## src/rtl/fp_mul_arbiter.sv

```systemverilog
// Round-robin front end that shares one single-precision multiplier core among
// NUM_REQ requesters, routes each result back to its issuer and times out a silent core.
module fp_mul_arbiter #(
    parameter int NUM_REQ        = 4,
    parameter int TIMEOUT_CYCLES = 64
) (
    input  logic                   clk,
    input  logic                   rst,
    input  logic [NUM_REQ-1:0]     req_valid,
    input  logic [32*NUM_REQ-1:0]  req_op1,
    input  logic [32*NUM_REQ-1:0]  req_op2,
    output logic [NUM_REQ-1:0]     req_ack,
    output logic [NUM_REQ-1:0]     rsp_valid,
    output logic [31:0]            rsp_res,
    output logic                   rsp_err,
    output logic                   mul_ready,
    output logic [31:0]            mul_op1,
    output logic [31:0]            mul_op2,
    input  logic [31:0]            mul_res,
    input  logic                   mul_done,
    output logic                   busy,
    output logic [1:0]             dbg_state
);

    localparam int PTR_W = (NUM_REQ > 1) ? $clog2(NUM_REQ) : 1;
    localparam int CNT_W = $clog2(TIMEOUT_CYCLES);
    localparam logic [31:0] QNAN = 32'h7FC0_0000;
    localparam logic [NUM_REQ-1:0] ONE = {{(NUM_REQ-1){1'b0}}, 1'b1};

    // Handshakes: requester i holds req_valid[i] with stable operands until a
    // one-cycle req_ack[i]; the core sees a one-cycle mul_ready and answers with
    // mul_done; the result leaves as a one-cycle one-hot rsp_valid pulse.
    typedef enum logic [1:0] {
        S_IDLE = 2'd0,
        S_WAIT = 2'd1,
        S_RESP = 2'd2
    } state_e;

    state_e               state_q, state_d;
    logic [PTR_W-1:0]     rr_ptr_q, rr_ptr_d;
    logic [PTR_W-1:0]     grant_q, grant_d;
    logic [CNT_W-1:0]     wait_cnt_q, wait_cnt_d;
    logic [NUM_REQ-1:0]   req_ack_q, req_ack_d;
    logic [NUM_REQ-1:0]   rsp_valid_q, rsp_valid_d;
    logic [31:0]          rsp_res_q, rsp_res_d;
    logic                 rsp_err_q, rsp_err_d;
    logic                 mul_ready_q, mul_ready_d;
    logic [31:0]          mul_op1_q, mul_op1_d;
    logic [31:0]          mul_op2_q, mul_op2_d;
    logic                 busy_q, busy_d;

    logic [PTR_W-1:0]     arb_idx;
    logic [31:0]          sel_op1, sel_op2;

    // First requesting port at or above rr_ptr, wrapping around.
    function automatic logic [PTR_W-1:0] rr_pick(input logic [NUM_REQ-1:0] v,
                                                 input logic [PTR_W-1:0]   ptr);
        logic             found;
        int               idx;
        logic [PTR_W-1:0] idx_b;
        rr_pick = '0;
        found   = 1'b0;
        for (int i = 0; i < NUM_REQ; i++) begin
            idx   = (int'(ptr) + i) % NUM_REQ;
            idx_b = idx[PTR_W-1:0];
            if (!found && v[idx_b]) begin
                found   = 1'b1;
                rr_pick = idx_b;
            end
        end
    endfunction

    always_comb begin
        arb_idx = rr_pick(req_valid, rr_ptr_q);
        sel_op1 = '0;
        sel_op2 = '0;
        for (int i = 0; i < NUM_REQ; i++) begin
            if (arb_idx == i[PTR_W-1:0]) begin
                sel_op1 = req_op1[32*i +: 32];
                sel_op2 = req_op2[32*i +: 32];
            end
        end
    end

    always_comb begin
        state_d     = state_q;
        rr_ptr_d    = rr_ptr_q;
        grant_d     = grant_q;
        wait_cnt_d  = wait_cnt_q;
        req_ack_d   = '0;
        rsp_valid_d = '0;
        rsp_res_d   = rsp_res_q;
        rsp_err_d   = rsp_err_q;
        mul_ready_d = 1'b0;
        mul_op1_d   = mul_op1_q;
        mul_op2_d   = mul_op2_q;
        case (state_q)
            S_IDLE: begin
                if (|req_valid) begin
                    grant_d     = arb_idx;
                    mul_op1_d   = sel_op1;
                    mul_op2_d   = sel_op2;
                    mul_ready_d = 1'b1;
                    req_ack_d   = ONE << arb_idx;
                    wait_cnt_d  = '0;
                    rsp_err_d   = 1'b0;
                    state_d     = S_WAIT;
                end
            end
            S_WAIT: begin
                wait_cnt_d = wait_cnt_q + 1'b1;
                // mul_ready_q marks the first WAIT cycle, where a done level
                // may still be left over from the previous operation.
                if (mul_done && !mul_ready_q) begin
                    rsp_res_d = mul_res;
                    rsp_err_d = 1'b0;
                    state_d   = S_RESP;
                end else if (wait_cnt_q == CNT_W'(TIMEOUT_CYCLES - 2)) begin
                    rsp_res_d = QNAN;
                    rsp_err_d = 1'b1;
                    state_d   = S_RESP;
                end
            end
            S_RESP: begin
                rsp_valid_d = ONE << grant_q;
                rr_ptr_d    = (grant_q == PTR_W'(NUM_REQ - 1)) ? '0 : grant_q + 1'b1;
                state_d     = S_IDLE;
            end
            default: state_d = S_IDLE;
        endcase
        busy_d = (state_d != S_IDLE);
    end

    always_ff @(posedge clk or posedge rst) begin
        if (rst) begin
            state_q     <= S_IDLE;
            rr_ptr_q    <= '0;
            grant_q     <= '0;
            wait_cnt_q  <= '0;
            req_ack_q   <= '0;
            rsp_valid_q <= '0;
            rsp_res_q   <= '0;
            rsp_err_q   <= 1'b0;
            mul_ready_q <= 1'b0;
            mul_op1_q   <= '0;
            mul_op2_q   <= '0;
            busy_q      <= 1'b0;
        end else begin
            state_q     <= state_d;
            rr_ptr_q    <= rr_ptr_d;
            grant_q     <= grant_d;
            wait_cnt_q  <= wait_cnt_d;
            req_ack_q   <= req_ack_d;
            rsp_valid_q <= rsp_valid_d;
            rsp_res_q   <= rsp_res_d;
            rsp_err_q   <= rsp_err_d;
            mul_ready_q <= mul_ready_d;
            mul_op1_q   <= mul_op1_d;
            mul_op2_q   <= mul_op2_d;
            busy_q      <= busy_d;
        end
    end

    assign req_ack   = req_ack_q;
    assign rsp_valid = rsp_valid_q;
    assign rsp_res   = rsp_res_q;
    assign rsp_err   = rsp_err_q;
    assign mul_ready = mul_ready_q;
    assign mul_op1   = mul_op1_q;
    assign mul_op2   = mul_op2_q;
    assign busy      = busy_q;
    assign dbg_state = state_q;

endmodule

```

## config.mk

```make
export PLATFORM = asap7
export DESIGN_NAME = fp_mul_arbiter
export DESIGN_NICKNAME = d
export VERILOG_FILES = /design/src/rtl/fp_mul_arbiter.sv
export SDC_FILE = /design/constraint.sdc
export NUM_CORES = 1
export LEC_CHECK = 0
export BUFFER_PORTS_ARGS = -buffer_cell BUFx2_ASAP7_75t_R
export CAP_MARGIN = 30
export CORE_ASPECT_RATIO = 0.9
export CORE_UTILIZATION = 50
export CORNER = TC
export CTS_BUF_LIST = BUFx8_ASAP7_75t_R
export CTS_CLUSTER_SIZE = 10
export DETAILED_ROUTE_END_ITERATION = 10
export HOLD_SLACK_MARGIN = 12.0
export PLACE_DENSITY = 0.84
export SKIP_LAST_GASP = 1
export SLEW_MARGIN = 30
export SYNTH_ARGS = -nofsm -noshare
export SYNTH_HDL_FRONTEND = slang
export SYNTH_SLANG_ARGS = --single-unit
```

## constraint.sdc

```tcl
# times in ps, capacitances in fF
create_clock -name clk -period 440 [get_ports clk]
set_input_delay 22 -clock clk [delete_from_list [all_inputs] [get_ports clk]]
set_output_delay 22 -clock clk [all_outputs]
set_load 1 [all_outputs]
```

**Word level (Yosys, flattened, before mapping)**

Cells that the tools add are included.
Widths: inputs -> output; s select.

- Output and inout port bits: 109
- Word-level logic and storage cells: 91
- Flip-flop bits (word level): 119

- Reduce and logical (&&, ||, !) cells: 18
- Shifts and indexed selects: 2
- Multiplexer cells: 41
- $lt $le $gt $ge: 4
- Eq/ne operators: 9
- Add/subtract/negate cells: 5

Operators with widths:

| cell | number |
|---|---|
| $mux 32 | 10 |
| $mux 2 | 8 |
| $lt 2x3->1 const B | 4 |
| $mux 1 | 12 |
| $mux 4 | 3 |
| $pmux 6 s2 | 1 |
| $bmux 1 s2 | 4 |
| $eq 2x2->1 const B | 4 |
| $shl 1x2->4 const A | 2 |
| $add 6x1->6 const B | 1 |
| $eq 6x6->1 const B | 1 |
| $mux 6 | 1 |
| $reduce_and 2->1 | 3 |
| $reduce_bool 2->1 | 3 |
| $add 2x1->2 const B | 2 |
| $add 2x2->2 const B | 2 |
| $eq 2x1->1 const B | 2 |
| $logic_and 1x1->1 | 4 |
| $logic_not 1->1 | 4 |
| $logic_not 2->1 | 2 |
| $pmux 2 s2 | 1 |
| $reduce_or 4->1 | 1 |
| $ne 3x3->1 const B | 1 |
| $reduce_and 3->1 | 1 |
| other kinds (2) | 2 |

**Logic depth before layout (Yosys ltp)**

Gate-level depths: netlist of the first run.

- Depth in word-level cells: 17
- Depth in mapped cells: 8

**Worst setup path after synthesis of the first run**

No wires, ideal clock.

- Kind: register to register
- Start point: register rr_ptr_q[0]
- End point: register mul_op1_q[11], in the netlist mul_op1[11]
- Arrival: 246.4 ps
- Library setup time: 18.8 ps
- Setup slack: 174.8 ps
- Cell stages (with the launch flop): 9
- Period minus slack after synthesis: 265.2 ps
- Buffers on the path: 3
- Cells stage by stage: DFFASRHQNx1 -> BUFx6f -> NAND2x2 -> AO21x1 -> OA21x2 -> BUFx2 -> BUFx2 -> OA21x2 -> OA22x2

- Cells in the longest elaborated chain, start to end: 17

Ends and longest elaborated chain:

| element | RTL line | text |
|---|---|---|
| from (decl) | 40 | `logic [PTR_W-1:0] rr_ptr_q, rr_ptr_d;` |
| from (signal assigned) | 150 | `rr_ptr_q <= rr_ptr_d;` |
| parallel branches: the longest is 11 deep, another holds $add 2x1->2 | -- |  |
| $mux 2 (*) | 66 | `if (!found && v[idx_b]) begin` |
| $logic_not 2->1 | 78 | `if (arb_idx == i[PTR_W-1:0]) begin` |
| $mux 32 (3 in series) | 78 |  |
| $mux 32 (*) | 78 |  |
| to (signal assigned) | 158 | `mul_op1_q <= mul_op1_d;` |
| to (decl) | 48 | `logic [31:0] mul_op1_q, mul_op1_d;` |

Every way passes the cells marked *. The select of a mux whose other input is x is not followed.
A chain may end at the register's enable or synchronous reset.

**Worst setup path in the final report of the first run**

- Start point: register rr_ptr_q[0]
- End point: register mul_op1_q[17], in the netlist mul_op1[17]

Same word-level chain as after synthesis.

==> metrics.md, run 1 <==
| Metric | Value |
|---|---|
| Iteration-0 DRC Markers | `around 420` |
| CP max-delay cell | `DFFASRHQNx1` |
| Ys Warns | `1` |
| Maxcap violations | `0` |
| Detailed placement HPWL | `2659 um` |
| Nature of the critical path endpoint | `flip-flop` |
| Starting Density | `between 50% and 60%` |
| Max Clk Rate | `2666 MHz` |
| Most frequent CP cell | `AO32x1` |
| DR pass1 iterations | `6` |
| Hold WC Path Type | `primary input to flip-flop` |
| Slew headroom | `42.45%` |
| Post-synth ARST share | `100.0%` |
| DP Area | `about 140 um2` |
| R2R Setup Slk | `65 ps` |
| Design Area, Final | `164.8 um2` |
| Clock tree buffer depth | `2` |
| FF-to-FF Start | `rr_ptr_q[0]` |
| Sequential fraction of the synthesis area | `40.26%` |
| GP Congestion | `0.5928` |
| Largest fanout on the critical path | `25` |
| Vias in the first global route | `between 10000 and 15000` |
| Die H | `around 16 um` |
| Pre-CTS setup slack | `~96 ps` |
| Post-Route WL | `4042 um` |
| CP max stage delay | `100 ps` |
| Worst-Skew Late Latency | `between 60 and 70 ps` |
| Depth of the most critical reg-to-reg path | `7` |
| Die X | `17.78 um` |
| Nets@finish | `1753` |
| Min cycle time layout | `around 380 ps` |
| Final period util | `85.23%` |
| Final setup margin | `64.97 ps` |
| Gr ovfl total | `0` |
| Final Util | `~75%` |
| Setup TNS | `0 ps` |
| Clk_skew | `around 5.0 ps` |
| Post-CTS Setup Bufs | `0` |
| Via count | `between 10000 and 15000` |
| CP Class | `flip-flop to flip-flop` |
| Reg2reg end | `mul_op1[17]` |
| Area contributors post-synth | `DFFASRHQNx1 (40%), OA211x2 (14%), AO221x1 (8.5%)` |
| # diodes | `0` |
| Gr usage total | `16.30%` |
| Final ANT Viol Nets | `0` |
| Crit path cell chain | `NAND2x2, AO32x1, AO32x1, BUFx6f, AO221x1, BUFx2, OA22x2` |
| Startpoint class of the critical path | `flip-flop` |
| Fraction of layout instances using a drive strength above 1 | `about two thirds` |
| Mapped Cells | `767` |
| Status | `complete, no violations` |
| Netlist Area Pre-Place | `112.0 um2` |
| Most common cell in the synthesized netlist | `OA211x2` |
| Setup repair after global routing missed its margin | `no` |
| Largest net degree at the start of global routing | `approximately 70` |
| TritonCTS buffer count | `17` |
| Post-CTS Resized | `0` |
| Max VDD drop | `0.005670 V` |
| WL/cell | `roughly 2.6 um` |
| Final hold vios | `0` |
| # clock sinks | `119` |
| Setup violators final | `0` |
| Power density cells | `roughly 13000 nW/um2` |
| Fill cells | `between 900 and 1000` |
| Synth top cells by count | `OA211x2 (133), INVx1 (126), DFFASRHQNx1 (119), OA21x2 (68), AO221x1 (65)` |
| Multi-input gate area | `52.50 um2` |
| Port-buffer cells | `403` |
| Critical Path RT | `between 400 and 500 ps` |
| Vias per Instance | `just under 8` |
| Sequential cell area | `about 45 um2` |
| CTS tree | `done` |
| Yosys cell types | `35` |
| Hold_ws | `14.25 ps` |
| LEAKAGE | `119.7 nW` |
| First-pass GRT wire length | `5946 um` |
| Synth Area per Inst | `0.1461 um2` |
| Critical Path AT | `418 ps` |
| I/O pins | `approximately 400` |
| DRC violations left | `0` |
| CTS H-tree lvls | `4` |
| CTS Hold Buffers Added | `approximately 210` |
| Critical Path Source | `rr_ptr_q[0]` |
| CP top delay family | `compound AO/OA/AOI/OAI gates` |
| Worst slew pin tran | `around 180 ps` |
| Worst Hold Path EP | `mul_op2[12]` |
| Site Rows | `52` |
| Hold Startpoint | `req_op2[76]` |
| CORE AREA | `about 220 um2` |
| Die ar. | `288.0 um2` |
| Pins Over Slew Limit | `0` |
| Main synth FF type | `DFFASRHQNx1` |
| WHS Path Cells | `3` |
| Root Driver | `BUFx8` |
| Area delta synth->final | `47.04%` |
| Flops & latches, synth | `119` |
| Bufs and invs on worst path | `2` |
| Reg clk slew, reported paths | `16 ps` |
| Yosys top cell area share | `40.26%` |
| Cell taking the most area after synthesis | `DFFASRHQNx1` |
metal layers:
metal / part of all wire (%) / wire (um) / GRT usage (%)
M7: 0 / 0 / 0
M6: 0.074 / 3 / 0
M5: 9.5 / 383 / 8.796
M4: 18 / 712 / 6.632
M3: 46 / 1853 / 31.46
M2: 27 / 1089 / 33.77
registers in the layout (all words and copies together) (netlist names):
register	cells
mul_op2	32
rsp_valid	4
mul_ready	1
rsp_err	1
dbg_state	2
mul_op1	32
busy	1
req_ack	4
wait_cnt_q	6
rr_ptr_q	2
rsp_res	32
grant_q	2
metrics by stage:
step	cells	total power, mW
3_3_place_gp	1325	1.746
5_1_grt	1575	2.272
3_5_place_dp	1328	1.760
4_1_cts	1569	2.183
2_1_floorplan	885	1.513
6_report	1575	2.213
power by group:
| group | internal, mW | switching, mW |
|---|---|---|
| Combinational | 0.683 | 0.602 |
| Clock | 0.151 | 0.157 |
| Sequential | 0.541 | 0.0776 |
| Total | 1.38 | 0.837 |
worst reg2reg max path, stage by stage (launching register included):
cell,delay (ps)
DFFASRHQNx1,100
NAND2x2,35
AO32x1,27
AO32x1,62
BUFx6f,43
AO221x1,49
BUFx2,19
OA22x2,21
cells by family (layout without fill, tap and decap cells):
logic type | Yosys count | after routing | synth area share, %
AOI/OAI and AO/OA | 388 | 388 | 43.28
xor gates and xnor gates | 2 | 2 | 0.2863
buffers and inverters | 220 | 806 | 12.84
DFF | 119 | 119 | 40.26
other | 1 | 119 | 0.03904
and+or+nand+nor | 37 | 37 | 3.292
area by class of cell:
cell class	instances	share of cell area, %
clock inverter	15	1.168
sequential	119	27.38
inverter	131	3.558
tie	119	3.159
multi-input combinational	427	31.87
tap	104	1.841
timing repair buffer	643	29.22
clock buffer	17	1.805
worst max-delay path by stage:
stage                  end  slack (ps)  depth (start not counted)
2_1_floorplan         busy          99                          1
3_3_place_gp    mul_op2[4]         100                          6
3_5_place_dp    mul_op2[4]          96                          6
4_1_cts        mul_op1[17]          82                          7
5_1_grt        mul_op1[28]          62                          7
6_report       mul_op1[17]          65                          7
placed cells by master, fill, tap and decap left out, types with 2 or more instances in the layout:
cell         count
OA211x2        133
NOR2x1           4
INVx4            6
BUFx16f          2
AND3x1           6
AOI22x1          9
OR4x1            3
BUFx6f           3
OR3x1            5
NAND2x1          5
INVx3            2
AOI21x1          3
TIEHIx1        119
AO221x1         65
BUFx8           17
OAI21x1          5
OR2x2            2
BUFx2          618
NAND2x2          3
AO32x1           3
AND4x1           2
INVx2            4
DFFASRHQNx1    119
INVx6            6
INVx1          126
AND2x2           6
OA21x2          68
OA22x2          64
AO22x1          24
BUFx3           18
AO21x1          11
No activity file was read; power rests on OpenSTA's default activity.
==> run 2, diff against run 1 <==
Settings changed: ABC_AREA from default to 1, CORE_UTILIZATION 50 to 53, PLACE_DENSITY 0.84 to 0.85.
==> run 2 against run 1 <==
Sequential share of layout area down 5.0 points. Critical path depth up 5. Non-clock buffer count up 116. Utilization up 4.2 points. First-iteration DRC count down 32%. Critical path type unchanged. Largest cell class unchanged.
==> metrics.md, run 2 <==
| Metric | Value |
|---|---|
| M4 Resource Use GR | `7.553% (was 6.632%)` |
| Starting Density | `53.51% (was 50.79%)` |
| Status | `complete, no violations (unchanged)` |
| Synth Area per Inst | `0.1309 um2 (was 0.1461 um2)` |
| Pins Over Slew Limit | `0 (unchanged)` |
| Detailed placement HPWL | `2890 um (was 2659 um)` |
| Gr ovfl total | `0 (unchanged)` |
| CORE AREA | `255.6 um2 (was 220.6 um2)` |
| Final ANT Viol Nets | `0 (unchanged)` |
| GR peak layer | `M3 (was M2)` |
| Yosys top cell area share | `32.99% (was 40.26%)` |
| Area contributors post-synth | `DFFASRHQNx1 (33%), NOR3x1 (15%), AOI21x1 (12%) (was DFFASRHQNx1 (40%), OA211x2 (14%), AO221x1 (8.5%))` |
| Critical Path Source | `rr_ptr_q[0] (unchanged)` |
| Min cycle time layout | `430.7 ps (was 375.0 ps)` |
| Reg2reg end | `mul_op1[4] (was mul_op1[17])` |
| Setup TNS | `0 ps (unchanged)` |
| TritonCTS buffer count | `17 (unchanged)` |
| Fraction of layout instances using a drive strength above 1 | `43.15% (was 65.19%)` |
| Yosys cell types | `29 (was 35)` |
| Netlist Area Pre-Place | `136.8 um2 (was 112.0 um2)` |
| Slew headroom | `39.54% (was 42.45%)` |
| Largest fanout on the critical path | `58 (was 25)` |
| DR pass1 iterations | `4 (was 6)` |
| Final period util | `97.89% (was 85.23%)` |
| Fill cells | `991 (was 966)` |
| Port-buffer cells | `403 (unchanged)` |
| Hold_ws | `14.20 ps (was 14.25 ps)` |
| Critical Path AT | `479 ps (was 418 ps)` |
| # clock sinks | `119 (unchanged)` |
| Ys Warns | `1 (unchanged)` |
| R2R Setup Slk | `9 ps (was 65 ps)` |
| Setup repair after global routing missed its margin | `no (unchanged)` |
| Main combinational cell family by area after synthesis | `simple AND/OR/NAND/NOR gates (was compound AO/OA/AOI/OAI gates)` |
| GP Congestion | `0.5911 (was 0.5928)` |
| Synthesized-area fraction occupied by adder cells | `0% (unchanged)` |
| Depth of the most critical reg-to-reg path | `12 (was 7)` |
| Compound-Gate Fraction of Synth Area | `16.41% (was 43.28%)` |
| Post-Route WL | `4395 um (was 4042 um)` |
| Root Driver | `BUFx8 (unchanged)` |
| Vias per Instance | `6.638 (was 7.705)` |
| Nets@finish | `2164 (was 1753)` |
| DRC violations left | `0 (unchanged)` |
| Max Clk Rate | `2322 MHz (was 2666 MHz)` |
| Gr usage total | `16.32% (was 16.30%)` |
| Startpoint class of the critical path | `flip-flop (unchanged)` |
| Maxcap violations | `0 (unchanged)` |
| Final Util | `78.86% (was 74.68%)` |
| Worst slew pin tran | `193.5 ps (was 184.2 ps)` |
| Area delta synth->final | `47.36% (was 47.04%)` |
| Post-synthesis xor/xnor area fraction | `0.3518% (was 0.2863%)` |
| Clk_skew | `4.626 ps (was 4.972 ps)` |
| Worst-Skew Late Latency | `64 ps (was 63 ps)` |
| Cell taking the most area after synthesis | `DFFASRHQNx1 (unchanged)` |
| Area fraction in and, or, nand and nor cells after synthesis | `37.36% (was 3.292%)` |
| Vias in the first global route | `12900 (was 11064)` |
| Reg clk slew, reported paths | `17 ps (was 16 ps)` |
| Post-synth ARST share | `100.0% (unchanged)` |
| CP Class | `flip-flop to flip-flop (unchanged)` |
| Nature of the critical path endpoint | `flip-flop (unchanged)` |
| Site Rows | `56 (was 52)` |
| Synth top cells by count | `INVx1 (242), AOI21x1 (138), NOR3x1 (132), DFFASRHQNx1 (119), NOR2x1 (111) (was OA211x2 (133), INVx1 (126), DFFASRHQNx1 (119), OA21x2 (68), AO221x1 (65))` |
| # diodes | `0 (unchanged)` |
| Via count | `13237 (was 12136)` |
| Final hold vios | `0 (unchanged)` |
| Most common cell after layout, fill and taps aside | `BUFx2 (unchanged)` |
| CTS tree | `done (unchanged)` |
| Mapped Cells | `1045 (was 767)` |
| Sequential fraction of the synthesis area | `32.99% (was 40.26%)` |
| Die X | `18.93 um (was 17.78 um)` |
| CTS H-tree lvls | `4 (unchanged)` |
| Flops & latches, synth | `119 (unchanged)` |
| I/O pins | `404 (unchanged)` |
| Largest net degree at the start of global routing | `73 (was 71)` |
| Die ar. | `326.4 um2 (was 288.0 um2)` |
| First-pass GRT wire length | `6758 um (was 5946 um)` |
| Most frequent cells in the layout | `BUFx2 (721), INVx1 (240), AOI21x1 (138) (was BUFx2 (618), OA211x2 (133), INVx1 (126))` |
| Hold WC Path Type | `primary input to flip-flop (unchanged)` |
| FF-to-FF Start | `rr_ptr_q[0] (unchanged)` |
| Main synth FF type | `DFFASRHQNx1 (unchanged)` |
| WL/cell | `2.204 um (was 2.566 um)` |
| Most common cell in the synthesized netlist | `INVx1 (was OA211x2)` |
| GR Util M2 | `32.10% (was 33.77%)` |
| Critical Path RT | `489 ps (was 483 ps)` |
| Clock tree buffer depth | `2 (unchanged)` |
| Iteration-0 DRC Markers | `285 (was 419)` |
| End of the critical path | `mul_op1[4] (was mul_op1[17])` |
| Setup violators final | `0 (unchanged)` |
| M3 usage in global routing | `34.87% (was 31.46%)` |
| Die H | `17.24 um (was 16.20 um)` |
[run 2: cell count changes after synthesis, sizes merged, moves of 64 or more]
cell	previous run	this run
NOR2	4	114
AOI21	3	138
OA22	64	0
OA21	68	2
OA211	133	0
AO221	65	1
NOR3	0	132
NAND3	1	66
INV	131	245
[run 2: what timing repair did]
action,in CTS,in global routing
setup buffers,0,8
setup endpoints to repair,0,56
hold buffers,317,1
hold endpoints to repair,148,1
gates resized for setup,0,18
[run 2: area by class of cell]
class / instances / area [um2] / share of cell area [%]
clock inverters: 15 / 2.289 / 1.136
well taps: 112 / 3.266 / 1.621
flip-flops and latches: 119 / 45.11 / 22.38
tie cells: 119 / 5.205 / 2.583
clock buffers: 17 / 2.974 / 1.476
multi-input cells: 608 / 74.07 / 36.75
repair buffers: 759 / 57.75 / 28.66
inverters: 245 / 10.86 / 5.390
[run 2: layer usage]
metal  share of wire [%]  routed length, um
M3                    50               2212
M6                     0                  0
M4                    16                693
M2                    29               1271
M5                   4.9                217
M7                     0                  0
[run 2: critical path, cell delays in order (launching register included)]
cell         delay (ps)
DFFASRHQNx1          59
BUFx6f               27
XNOR2x2              49
NOR2x1               20
NOR2x1               22
NAND3x1              23
NOR2x1               17
OAI21x1              26
BUFx24               36
AND3x1               45
NOR2x1               17
AOI21x1              14
BUFx2                20
[run 2: cells by family after synthesis]
group	count (synthesis)
AND/OR/NAND/NOR	416
buffers and inverters	317
AO/OA/AOI/OAI	189
flip-flops	119
XOR/XNOR	3
other	1
[run 2: how the worst min path moves through the flow]
| stage | startpoint | to | slack (ps) | cells after the start |
|---|---|---|---|---|
| final | req_op1[95] | mul_op1[31] | 14 | 5 |
| after global routing | req_op2[35] | mul_op2[3] | 12 | 5 |
| after CTS | req_op1[83] | mul_op1[19] | 12 | 5 |
| after detailed placement | mul_res[29] | rsp_res[29] | 46 | 3 |
| after global placement | mul_res[30] | rsp_res[30] | 46 | 3 |
| after floorplan | mul_res[22] | rsp_res[22] | 28 | 2 |
[run 2: through the flow]
stage | cells | setup WS (ps) | instance area, um2
floorplan | 1163 | 61.68 | 141.9
finish | 1994 | 9.272 | 201.5
detailed placement | 1636 | 14.97 | 171.7
CTS | 1985 | 3.209 | 200.0
global route | 1994 | 2.470 | 201.5
global placement | 1636 | 27.52 | 171.7
Power of run 2 is not shown: default switching activity piles up to over one toggle a cycle in this logic, so the estimate is an artifact.
==> run 3, diff against run 2 <==
--- a/config.mk
+++ b/config.mk
@@ -10,5 +10,5 @@
 export CAP_MARGIN = 30
 export CORE_ASPECT_RATIO = 0.9
-export CORE_UTILIZATION = 53
+export CORE_UTILIZATION = 57
 export CORNER = TC
 export CTS_BUF_LIST = BUFx8_ASAP7_75t_R
@@ -16,5 +16,5 @@
 export DETAILED_ROUTE_END_ITERATION = 10
 export HOLD_SLACK_MARGIN = 12.0
-export PLACE_DENSITY = 0.85
+export PLACE_DENSITY = 0.9
 export SKIP_LAST_GASP = 1
 export SLEW_MARGIN = 30
==> constraint.sdc (replaced) <==
# times in ps, capacitances in fF
create_clock -name clk -period 550 [get_ports clk]
set_input_delay 27.5 -clock clk [delete_from_list [all_inputs] [get_ports clk]]
set_output_delay 27.5 -clock clk [all_outputs]
set_load 10 [all_outputs]
==> run 3 against run 2 <==
Global-route usage increased by 0.85 points. First-iteration DRC count decreased by 4.9%. Sequential cell count unchanged. Wire length increased by 1.4%. Critical path depth increased by 1.
==> metrics.md, run 3 (synthesis results as in run 2) <==
| Metric | Value |
|---|---|
| Setup violators final | `0 (unchanged)` |
| Hold_ws | `14.74 ps (was 14.20 ps)` |
| Critical Path AT | `567 ps (was 479 ps)` |
| Maxcap violations | `0 (unchanged)` |
| Pre-CTS setup slack | `84.44 ps (was 14.97 ps)` |
| I/O pins | `404 (unchanged)` |
| GP Congestion | `0.5738 (was 0.5911)` |
| DRC violations left | `0 (unchanged)` |
| R2R Setup Slk | `38 ps (was 9 ps)` |
| Site Rows | `54 (was 56)` |
| Slew headroom | `32.17% (was 39.54%)` |
| Largest fanout on the critical path | `63 (was 58)` |
| Fraction of layout instances using a drive strength above 1 | `40.60% (was 43.15%)` |
| Post-Route WL | `4458 um (was 4395 um)` |
| CTS tree | `done (unchanged)` |
| # diodes | `0 (unchanged)` |
| Nature of the critical path endpoint | `flip-flop (unchanged)` |
| Final hold vios | `0 (unchanged)` |
| First-pass GRT wire length | `6688 um (was 6758 um)` |
| # clock sinks | `119 (unchanged)` |
| Via count | `12904 (was 13237)` |
| WL M3 | `2203 um (was 2212 um)` |
| Pins Over Slew Limit | `0 (unchanged)` |
| Largest net degree at the start of global routing | `73 (unchanged)` |
| Startpoint class of the critical path | `flip-flop (unchanged)` |
| Fill cells | `817 (was 991)` |
| Hold WC Path Type | `primary input to flip-flop (unchanged)` |
| Port-buffer cells | `403 (unchanged)` |
| Die ar. | `306.0 um2 (was 326.4 um2)` |
| CP Class | `flip-flop to flip-flop (unchanged)` |
| Status | `complete, no violations (unchanged)` |
| Final period util | `93.13% (was 97.89%)` |
| Most common cell after layout, fill and taps aside | `BUFx2 (unchanged)` |
| Final setup margin | `37.76 ps (was 9.272 ps)` |
| Clk_skew | `4.771 ps (was 4.626 ps)` |
| Setup TNS | `0 ps (unchanged)` |
| TritonCTS buffer count | `17 (unchanged)` |
| Detailed placement HPWL | `2817 um (was 2890 um)` |
| Clock tree buffer depth | `2 (unchanged)` |
| Worst-Skew Late Latency | `63 ps (was 64 ps)` |
| Sequential cell area | `45.11 um2 (unchanged)` |
| Post-CTS Resized | `0 (unchanged)` |
| Most frequent cells in the layout | `BUFx2 (660), INVx1 (240), AOI21x1 (138) (was BUFx2 (721), INVx1 (240), AOI21x1 (138))` |
| Die H | `16.69 um (was 17.24 um)` |
| WL/cell | `2.333 um (was 2.204 um)` |
| M2 Routed Length | `1231 um (was 1271 um)` |
| CTS H-tree lvls | `4 (unchanged)` |
| Critical Path RT | `605 ps (was 489 ps)` |
| Min cycle time layout | `512.2 ps (was 430.7 ps)` |
| Gr ovfl total | `0 (unchanged)` |
| Multi-input gate area | `74.01 um2 (was 74.07 um2)` |
| Vias per Instance | `6.752 (was 6.638)` |
| Reg clk slew, reported paths | `18 ps (was 17 ps)` |
| Root Driver | `BUFx8 (unchanged)` |
| CORE AREA | `237.0 um2 (was 255.6 um2)` |
| Starting Density | `57.71% (was 53.51%)` |
| Setup repair after global routing missed its margin | `no (unchanged)` |
| DR pass1 iterations | `4 (unchanged)` |
| Iteration-0 DRC Markers | `271 (was 285)` |
| Max Clk Rate | `1952 MHz (was 2322 MHz)` |
| Final ANT Viol Nets | `0 (unchanged)` |
| Worst slew pin tran | `217.0 ps (was 193.5 ps)` |
| Nets@finish | `2085 (was 2164)` |
| Die X | `18.33 um (was 18.93 um)` |
| Vias in the first global route | `12622 (was 12900)` |
| Gr usage total | `17.17% (was 16.32%)` |
| M4 WL | `774 um (was 693 um)` |
| Area delta synth->final | `42.55% (was 47.36%)` |
## run 3: cell count changes in the layout (fill, tap and decap cells not counted), moves of 2 or more
| cell | previous run | this run |
|---|---|---|
| BUFx4f | 2 | 0 |
| INVx6 | 1 | 6 |
| INVx3 | 7 | 4 |
| INVx5 | 5 | 0 |
| INVx4 | 1 | 3 |
| BUFx10 | 4 | 1 |
| BUFx3 | 18 | 7 |
| BUFx2 | 721 | 660 |
## run 3: metal layers
layer | share of wire [%] | track usage (%)
M5 | 5.5 | 5.227
M7 | 0.045 | 0.09252
M3 | 49 | 36.44
M4 | 17 | 7.994
M6 | 0 | 0.02027
M2 | 28 | 34.16
## run 3: worst paths after layout
kind                          endpoint        start  cells past startpoint
min in group asynchronous  rsp_res[14]          rst                      5
max                         mul_op2[0]  rr_ptr_q[0]                     13
min                         mul_op2[6]  req_op2[38]                      5
max in group asynchronous   mul_op1[7]          rst                      7
min reg2reg                rsp_res[30]  rsp_res[30]                      1
max reg2reg                 mul_op2[0]  rr_ptr_q[0]                     13
## run 3: cell type report
cell class	count	area share (%)
Multi-Input combinational cell	608	37.96
Timing Repair Buffer	680	26.15
Sequential cell	119	23.14
Inverter	245	5.564
Tie cell	119	2.670
Tap cell	108	1.615
Clock buffer	17	1.526
Clock inverter	15	1.376
## run 3: critical path: stages, from the launching register on
cell and delay [ps]:
DFFASRHQNx1 103, INVx4 30, NAND2x1 18, AND2x2 25, NAND2x1 34, AOI21x1 29
NAND2x1 26, NAND2x1 18, NAND2x2 18, BUFx6f 35, NOR3x1 52, NOR3x1 23
AOI21x1 12, BUFx2 22
## run 3: what timing repair did
| action | in CTS | in global routing |
|---|---|---|
| hold endpoints to repair | 98 | 16 |
| setup buffers | 0 | 0 |
| hold buffers | 255 | 2 |
## run 3: per-stage QoR
| stage | util, % | std cells | cell area, um2 |
|---|---|---|---|
| 2_1_floorplan | - | 1163 | 141.9 |
| 3_3_place_gp | 71.60 | 1618 | 169.7 |
| 3_5_place_dp | 71.60 | 1618 | 169.7 |
| 4_1_cts | 81.83 | 1905 | 193.9 |
| 5_1_grt | 82.26 | 1911 | 194.9 |
| 6_report | 82.26 | 1911 | 194.9 |
Power of run 3 is left out for the same reason.
